## src/rtl/serial_subtractor_ctrl.sv

```systemverilog
// Bit-serial W-bit subtractor: one full-subtractor cell stepped LSB-first.
// Ports: clk, rst_n, start, a, b, bin -> busy, done, diff (a-b-bin), bout.

module full_subtractor_gate (
   input  logic A,
   input  logic B,
   input  logic Bin,
   output logic D,
   output logic Bout
);

   assign D    = A ^ B ^ Bin;
   assign Bout = (~A & B) | (~(A ^ B) & Bin);

endmodule

module serial_subtractor_ctrl #(
   parameter int W  = 8,
   parameter int CW = $clog2(W + 1)
) (
   input  logic         clk,
   input  logic         rst_n,
   input  logic         start,
   input  logic [W-1:0] a,
   input  logic [W-1:0] b,
   input  logic         bin,
   output logic         busy,
   output logic         done,
   output logic [W-1:0] diff,
   output logic         bout
);

   typedef enum logic [1:0] {
      IDLE,
      RUN,
      DONE
   } state_t;

   state_t state_q, state_d;

   logic [W-1:0]  a_sh;
   logic [W-1:0]  b_sh;
   logic [W-1:0]  r_sh;
   logic [W-1:0]  r_next;
   logic [W-1:0]  diff_q;
   logic          bout_q;
   logic          brw;
   logic [CW-1:0] cnt;

   logic cell_d;
   logic cell_bout;
   logic load;
   logic last;

   full_subtractor_gate u_cell (
      .A    (a_sh[0]),
      .B    (b_sh[0]),
      .Bin  (brw),
      .D    (cell_d),
      .Bout (cell_bout)
   );

   // Result fills from the MSB side so the LSB lands at bit 0 after W steps.
   generate
      if (W == 1) begin : g_r1
         assign r_next = cell_d;
      end else begin : g_rn
         assign r_next = {cell_d, r_sh[W-1:1]};
      end
   endgenerate

   // Accept in IDLE and in DONE (back-to-back); never while running.
   assign load = start && (state_q != RUN);
   assign last = (state_q == RUN) && (cnt == CW'(W - 1));

   always_ff @(posedge clk or negedge rst_n) begin
      if (!rst_n) begin
         state_q <= IDLE;
      end else begin
         state_q <= state_d;
      end
   end

   always_comb begin
      state_d = state_q;
      unique case (state_q)
         IDLE: begin
            if (start) begin
               state_d = RUN;
            end
         end
         RUN: begin
            if (last) begin
               state_d = DONE;
            end
         end
         DONE: begin
            state_d = start ? RUN : IDLE;
         end
         default: begin
            state_d = IDLE;
         end
      endcase
   end

   always_ff @(posedge clk or negedge rst_n) begin
      if (!rst_n) begin
         a_sh   <= '0;
         b_sh   <= '0;
         r_sh   <= '0;
         brw    <= 1'b0;
         cnt    <= '0;
         diff_q <= '0;
         bout_q <= 1'b0;
      end else if (load) begin
         a_sh <= a;
         b_sh <= b;
         brw  <= bin;
         cnt  <= '0;
      end else if (state_q == RUN) begin
         a_sh <= a_sh >> 1;
         b_sh <= b_sh >> 1;
         r_sh <= r_next;
         brw  <= cell_bout;
         cnt  <= cnt + CW'(1);
         if (last) begin
            diff_q <= r_next;
            bout_q <= cell_bout;
         end
      end
   end

   assign busy = (state_q == RUN);
   assign done = (state_q == DONE);
   assign diff = diff_q;
   assign bout = bout_q;

endmodule

```

## config.mk

```make
export PLATFORM = asap7
export DESIGN_NAME = serial_subtractor_ctrl
export DESIGN_NICKNAME = d
export VERILOG_FILES = /design/src/rtl/serial_subtractor_ctrl.sv
export SDC_FILE = /design/constraint.sdc
export NUM_CORES = 1
export LEC_CHECK = 0
export BUFFER_PORTS_ARGS = -buffer_cell BUFx2_ASAP7_75t_R
export CELL_PAD_IN_SITES_DETAIL_PLACEMENT = 1
export CELL_PAD_IN_SITES_GLOBAL_PLACEMENT = 2
export CORE_MARGIN = 1.5
export CORE_UTILIZATION = 40
export CORNER = BC
export CTS_BUF_LIST = BUFx4_ASAP7_75t_R
export DETAILED_ROUTE_END_ITERATION = 10
export PLACE_DENSITY_LB_ADDON = 0.1
export SLEW_MARGIN = 20
export SYNTH_ARGS = -nofsm -noshare
export SYNTH_HDL_FRONTEND = slang
export SYNTH_SLANG_ARGS = --single-unit
```

## constraint.sdc

```tcl
# times in ps, capacitances in fF
create_clock -name clk -period 210 [get_ports clk]
set_input_delay 10.5 -clock clk [delete_from_list [all_inputs] [get_ports clk]]
set_output_delay 10.5 -clock clk [all_outputs]
set_load 3 [all_outputs]
```

==> impl_metrics.ini, run 1 <==
[status]
status = complete, but fails checks
violations = hold timing

[sta]
hold_viol = 1
fin_setup_tns_ps = 0
rsz0062_at_grt = no
relSlewSlack_pct = 57.3
fin_crit_sh_pct = 92.3
whs_ps = -0.484
slew_viol_final = 0
setup_viol = 0
worst_pin_slew_ps = 137
fmax_mhz = 5160
finalClockSkew_ps = 2.45
finalCriticalPeriod_ps = 194

[detailed_routing]
highest_layer = M5
ant_nets = 0
vias = 2060
m2_length_um = 228
drc = 0
wl_per_cell_um = 1.66
wl_m3_um = 271
drt_iter0_drc = 99
vias_per_cell = 6.01
drtPass1Iterations = 4
drt_wl_total_um = 571
wl_m4_um = 40

[run]
maxCapViolCount = 0

[cts]
cts_tree = done
insertion_delay_ps = 42
root_buffer = BUFx4
cts_setup_buffers = 0
cts_buffers = 5
clockBufferDepth = 2
cts_resized = 0
cts_sinks = 39
htree_levels = 2
clk_pin_slew_ps = 18
hold_buffers = 20

[critical_path]
worstPathRequired_ps = 200
cpPeakStageDelay_ps = 54
cp.buffers_inverters = 4
ff2ff_path_depth = 3
cp_slowest_cell = DFFASRHQNx1
arrival_ps = 183
path_common_cell = INVx1
crit_path_start_kind = flop
reg2reg_slack_ps = 30
critPathKind = flop to output port
worst_setup_path_end_kind = output port
crit_chain = INVx1, NAND2x1, BUFx3, INVx1, BUFx2
r2r_start = cnt[2]
cp_max_fo = 16
r2r-end = diff[7]
cp_top_family = buffers and inverters

[logic_synthesis]
ys_top_cells_by_area = DFFASRHQNx1 (51%), AO221x1 (7.1%), AOI21x1 (5.6%)
async_reset_ff_share_pct = 100
ys_types = 28
synth_largest_area_cell = DFFASRHQNx1
yosysTopAreaCellShare_pct = 51.1
synth_cells = 190
avgSynthCellArea_um2 = 0.152
ys_warn_count = 1
yosysSeqAreaShare_pct = 51.1
synth_flop_cell = DFFASRHQNx1
syn_area_um2 = 28.9
ys_ff_latch = 39

[grt]
grt_usage_pct = 5.37
grt_pass1_wl_um = 938
grt_overflow_total = 0
grt_pass1_vias = 2017
grt_max_degree = 40

[hold_path]
hold_class = input pin to asynchronous set/reset pin

[die]
die_width_um = 11.5
rows = 31
die_area_um2 = 132
pin_count = 31
die_h_um = 11.5
core-area_um2 = 71.0
floorplan.initialDensity_pct = 40.8

[placed_design]
dp_hpwl_um = 381
place_congestion = 0.499
io_buffers = 30

[cells_and_area]
drive_above_1_share_pct = 33.5
area_delta_synth_final_pct = 25.8
final_cell_mix = BUFx2 (50), DFFASRHQNx1 (39), TIEHIx1 (39)
final_common_cell = BUFx2
fillCellCount = 521
diodes = 0
layout.nets = 301

[pwr]
p_leak_nw = 15.2
max-vdd-ir-drop_mv = 6.95
power.total_w = 0.00145
pwr_density_cell_mw_per_mm2 = 39800
-- metrics by stage --
step / instances / utilization [%] / cell area (um^2) / setup WS (ps) / hold slack [ps]
floorplan: 228 / - / 30.6 / 53.5 / -6.40
CTS: 343 / 51.3 / 36.4 / 16.5 / 2.25
finish: 343 / 51.3 / 36.4 / 16.2 / -0.484
global placement: 315 / 48.3 / 34.2 / 36.3 / 32.1
detailed placement: 315 / 48.3 / 34.2 / 34.9 / 32.3
global route: 343 / 51.3 / 36.4 / 9.30 / 3.23
-- state kept, by name (all words and copies together) (netlist names) --
register	flops
r_sh	7
b_sh	8
a_sh	8
brw	1
cnt	4
diff	8
state_q	2
bout	1
-- routing by layer --
metal / GRT usage [%] / vias up
M7: 0 / -
M6: 0 / 0
M5: 2.30 / 0
M4: 1.96 / 27
M3: 10.5 / 85
M2: 11.5 / 1156
M1: - / 792
-- worst max-delay path by stage --
stage / from / end / cells after the start / slack [ps]
3_3_place_gp: cnt[2] / diff[7] / 3 / 36
2_1_floorplan: state_q[0] / a_sh[1] / 4 / 54
4_1_cts: state_q[0] / busy / 5 / 16
5_1_grt: state_q[0] / busy / 5 / 9
6_report: state_q[0] / busy / 5 / 16
3_5_place_dp: cnt[2] / diff[7] / 3 / 35
-- power breakdown --
part	switching, W	internal [W]	total, W
clock	0.0000965	0.0000628	0.000159
combinational	0.000336	0.000351	0.000688
sequential	0.000113	0.000487	0.000600
total	0.000546	0.000901	0.00145
-- cell usage after synthesis, drive strengths merged, types with 3 or more instances --
cell,count
DFFASRHQN,39
NAND2,4
AO221,14
OA21,15
INV,35
AOI21,14
NOR2,15
AND5,9
AO21,5
OA211,3
BUF,14
AND3,9
-- cells by family after synthesis --
group	count (synthesis)	share of synthesized area (%)
flops	39	51.1
simple gates	43	14.4
xor+xnor	1	0.554
buf+inv	49	9.22
fa+ha+maj	1	0.705
other cells	1	0.151
compound gates	56	23.9
-- layout make-up --
type	instances	area (um^2)	share of cell area, %
Sequential cell	39	14.8	40.6
Multi-Input combinational cell	101	11.4	31.4
Timing Repair Buffer	59	4.43	12.2
Tap cell	62	1.81	4.97
Tie cell	39	1.71	4.69
Inverter	35	1.53	4.21
Clock buffer	5	0.510	1.40
Clock inverter	3	0.190	0.521
(Power assumes the default switching activity.)
==> run 2: changes to the inputs <==
- clock period: 210 -> 180 ps (I/O delays scaled with it)
==> run 2 against run 1 <==
  * The run still ends with hold timing unresolved
  * First-iteration DRC count is 46% lower
  * Via count is 1.1% lower
  * Non-clock buffer count is 4 higher
  * Die area stayed put
  * Wire length is 3.3% lower
  * Critical path depth stayed put
  * Clock-buffer cell count stayed put
  * Clock skew is 0.19 ps lower
  * Utilization is 0.70 points higher
  * Final cell count is 1.2% higher
  * Design area is 1.4% higher
  * Critical path type unchanged
  * Largest cell class unchanged
  * Largest power group unchanged
==> impl_metrics.ini, run 2 (synthesis results as in run 1) <==
[cells_and_area]
area_delta_synth_final_pct = 27.5
final_common_cell = BUFx2
final_cell_mix = BUFx2 (51), DFFASRHQNx1 (39), TIEHIx1 (39)
final_area_um2 = 36.9
diodes = 0
fillCellCount = 515
drive_above_1_share_pct = 34.4
layout.nets = 305

[grt]
grt_usage_pct = 5.39
grt_max_degree = 40
grt_overflow_total = 0
grt_pass1_vias = 2077
grt_pass1_wl_um = 955

[critical_path]
cp_slowest_cell = DFFASRHQNx1
reg2reg_slack_ps = 16
cpPeakStageDelay_ps = 44
crit_path_start_kind = flop
arrival_ps = 163
r2r-end = diff[7]
ff2ff_path_depth = 3
critPathKind = flop to output port
path_common_cell = INVx1
crit_chain = INVx1, NAND2x1, BUFx10, INVx1, BUFx2
r2r_start = cnt[1]
worst_setup_path_end_kind = output port
cp_max_fo = 26
worstPathRequired_ps = 171

[pwr]
swShare_pct = 37.1
pwr_density_cell_mw_per_mm2 = 46200
p_comb_share_pct = 48.9
net-switching-power_w = 0.000633
p_int_w = 0.00107
seqPwrFrac_pct = 40.6
p_leak_nw = 15.7
max-vdd-ir-drop_mv = 9.26
pwr-share-clk_pct = 10.6

[sta]
slew_viol_final = 0
rsz0062_at_grt = no
hold_viol = 2
fin_setup_tns_ps = 0
worst_pin_slew_ps = 131
whs_ps = -1.20
setup_viol = 0
fmax_mhz = 5810
fin_crit_sh_pct = 95.6
finalCriticalPeriod_ps = 172
relSlewSlack_pct = 59.1
finalClockSkew_ps = 2.26

[detailed_routing]
drt_iter0_drc = 53
vias_per_cell = 5.87
drtPass1Iterations = 4
drc = 0
ant_nets = 0
vias = 2038
wl_per_cell_um = 1.59
drt_wl_total_um = 552

[die]
die_h_um = 11.5
rows = 31
pin_count = 31
floorplan.initialDensity_pct = 40.8
die_area_um2 = 132
die_width_um = 11.5
core-area_um2 = 71.0

[placed_design]
io_buffers = 30
place_congestion = 0.507
dp_hpwl_um = 386
placed_area_um2 = 34.5

[cts]
cts_buffers = 5
cts_sinks = 39
cts_tree = done
clk_pin_slew_ps = 17
htree_levels = 2
root_buffer = BUFx4
insertion_delay_ps = 41
clockBufferDepth = 2

[run]
maxCapViolCount = 0

[status]
status = complete, but fails checks
violations = hold timing

[hold_path]
hold_class = input pin to asynchronous set/reset pin
[run 2: cell count changes in the layout (fill, tap and decap cells not counted)]
cell / delta
INVx2: +1
BUFx10: +1
BUFx6f: +1
BUFx3: +1
INVx3: -1
BUFx2: +1
[run 2: critical path: cells and delay by family, from the launching register on]
kind | cells | cell delay (ps)
and+or+nand+nor | 1 | 13
DFF | 1 | 44
buffers and inverters | 4 | 63
[run 2: per-layer routing]
layer,routed length (um),global-route usage [%],part of all wire [%]
M7,0,0,0
M6,0,0,0
M5,21,1.69,3.8
M4,35,2.11,6.3
M3,271,11.0,49
M2,223,11.5,40
[run 2: power by group through the flow]
stage / clock network, W / registers (W) / logic, W
after floorplan: 0 / 0.000703 / 0.000663
after CTS: 0.000185 / 0.000694 / 0.000835
final: 0.000180 / 0.000692 / 0.000833
after detailed placement: 0 / 0.000705 / 0.000816
after global placement: 0 / 0.000705 / 0.000808
after global routing: 0.000194 / 0.000704 / 0.000880
[run 2: cell type report]
class                           count  area (um^2)  area share (%)
Timing Repair Buffer               63         4.94            13.4
Clock buffer                        5        0.510            1.38
Inverter                           35         1.53            4.15
Multi-Input combinational cell    101         11.4            31.0
Clock inverter                      3        0.175           0.474
Tie cell                           39         1.71            4.62
Tap cell                           62         1.81            4.90
Sequential cell                    39         14.8            40.1
[run 2: how the worst max path moves through the flow]
stage,endpoint,startpoint
after CTS,busy,state_q[0]
after global placement,diff[7],cnt[2]
after floorplan,a_sh[1],state_q[0]
after global routing,busy,state_q[0]
final,busy,state_q[0]
after detailed placement,diff[7],cnt[1]
[run 2: timing repair]
item	in CTS	in global routing
hold buffers	21	0
endpoints found under the hold margin	57	0
cloned	0	0
gates resized for setup	0	1
setup endpoints to repair	1	1
setup buffers	1	0
[run 2: stage by stage]
step	cells	hold WS, ps	setup WS (ps)	total power, W	utilization [%]
after detailed placement	317	30.8	18.6	0.00152	48.7
after CTS	347	1.94	3.46	0.00171	51.9
after floorplan	228	-7.90	23.5	0.00137	-
final	347	-1.20	7.89	0.00171	52.0
after global placement	317	30.6	19.9	0.00151	48.7
after global routing	347	2.79	0.764	0.00178	52.0
==> run 3: changes to the inputs <==
- MAX_ROUTING_LAYER: not set -> M5
==> run 3 against run 2 <==
  * Clock-buffer cell count stayed put
  * Critical path type unchanged
  * Worst setup slack better by 1.6 ps
  * Clock skew rose by 0.063 ps
  * Clock power about the same
  * The flow still finishes with violations (hold timing)
  * Wire length rose by 3.3%
  * Largest power group unchanged
==> impl_metrics.ini, run 3 (synthesis results as in run 1) <==
[status]
status = complete, but fails checks
violations = hold timing

[critical_path]
r2r_start = cnt[1]
worst_setup_path_end_kind = output port
critPathKind = flop to output port
worstPathRequired_ps = 171
ff2ff_path_depth = 3
reg2reg_slack_ps = 17
cp_max_fo = 13
crit_path_start_kind = flop
r2r-end = diff[7]
arrival_ps = 162

[pwr]
p_int_w = 0.00108
pwr-share-clk_pct = 10.5
pwr_density_cell_mw_per_mm2 = 46500
seqPwrFrac_pct = 40.2
swShare_pct = 37.2
net-switching-power_w = 0.000640
p_leak_nw = 15.7
max-vdd-ir-drop_mv = 10.0
p_comb_share_pct = 49.3

[placed_design]
dp_hpwl_um = 383
placed_cells = 317
place_congestion = 0.541
io_buffers = 30

[cells_and_area]
register_area_um2 = 14.8
fillCellCount = 521
final_common_cell = BUFx2
diodes = 0
multi_input_comb_area_um2 = 11.4
finalNonFillerCells = 348
final_cell_mix = BUFx2 (51), DFFASRHQNx1 (39), TIEHIx1 (39)
drive_above_1_share_pct = 34.6
layout.nets = 306
area_delta_synth_final_pct = 27.9

[die]
pin_count = 31
floorplan.initialDensity_pct = 40.8
rows = 31
die_h_um = 11.5
die_width_um = 11.5
core-area_um2 = 71.0
die_area_um2 = 132

[detailed_routing]
vias_per_cell = 6.03
wl_m3_um = 277
drtPass1Iterations = 4
drt_iter0_drc = 62
wl_m4_um = 39
drt_wl_total_um = 570
ant_nets = 0
vias = 2098
wl_per_cell_um = 1.64
drc = 0
m2_length_um = 228
highest_layer = M5

[sta]
hold_viol = 8
fin_crit_sh_pct = 94.7
worst_pin_slew_ps = 138
slew_viol_final = 0
fin_setup_tns_ps = 0
finalCriticalPeriod_ps = 171
fmax_mhz = 5860
setup_viol = 0
rsz0062_at_grt = no
relSlewSlack_pct = 56.9
whs_ps = -4.82
finalClockSkew_ps = 2.32

[cts]
clk_pin_slew_ps = 17
clockBufferDepth = 2
cts_buffers = 5
root_buffer = BUFx4
cts_tree = done
htree_levels = 2
cts_sinks = 39
insertion_delay_ps = 42

[grt]
grt_pass1_wl_um = 978
grt_usage_pct = 7.23
grt_pass1_vias = 2081
grt_overflow_total = 0
grt_max_degree = 40

[hold_path]
hold_class = input pin to asynchronous set/reset pin

[run]
maxCapViolCount = 0
run 3: changes by cell type in the layout (fill, tap and decap cells not counted):
cell / change
BUFx4: +1
run 3: layout make-up:
| cell class | count | share of cell area (%) |
|---|---|---|
| Sequential cell | 39 | 40.0 |
| Multi-Input combinational cell | 101 | 30.9 |
| Timing Repair Buffer | 64 | 13.6 |
| Tap cell | 62 | 4.89 |
| Tie cell | 39 | 4.61 |
| Inverter | 35 | 4.14 |
| Clock buffer | 5 | 1.38 |
| Clock inverter | 3 | 0.473 |
run 3: worst max path at each step:
stage / startpoint / end
detailed placement: cnt[1] / diff[7]
finish: state_q[0] / busy
global route: state_q[0] / busy
floorplan: state_q[0] / a_sh[1]
CTS: state_q[0] / busy
global placement: cnt[2] / diff[7]
run 3: what timing repair did:
| action | in CTS | in global routing |
|---|---|---|
| gates cloned | 0 | 1 |
| resized for setup | 0 | 1 |
| setup endpoints to repair | 1 | 1 |
| setup buffers | 1 | 0 |
| hold endpoints to repair | 57 | 0 |
| hold buffers | 21 | 0 |
run 3: power by group through the flow:
stage	logic (W)	registers (W)	clock network, W
detailed placement	0.000817	0.000705	0
finish	0.000847	0.000691	0.000181
global placement	0.000808	0.000705	0
floorplan	0.000663	0.000703	0
global route	0.000893	0.000705	0.000194
CTS	0.000836	0.000694	0.000184
run 3: stage by stage:
step / utilization, % / cell area, um^2 / worst slack, ps / hold slack (ps) / power, W
finish: 52.1 / 37.0 / 9.47 / -4.82 / 0.00172
global route: 52.1 / 37.0 / 3.37 / 1.78 / 0.00179
CTS: 51.9 / 36.8 / 3.19 / 1.21 / 0.00171
detailed placement: 48.7 / 34.5 / 18.8 / 30.8 / 0.00152
global placement: 48.7 / 34.5 / 20.0 / 30.6 / 0.00151
floorplan: - / 30.6 / 23.5 / -7.90 / 0.00137
run 3: worst max-delay path: stages, from the launching register on:
cell and delay (ps):
DFFASRHQNx1 44, INVx1 15, NAND2x1 15, BUFx10 21, INVx1 6, BUFx2 16
run 3: per-layer routing:
| layer | vias up | track usage [%] |
|---|---|---|
| M7 | - | - |
| M6 | 0 | - |
| M5 | 0 | 1.90 |
| M4 | 25 | 1.99 |
| M3 | 85 | 10.8 |
| M2 | 1186 | 12.5 |
| M1 | 802 | - |
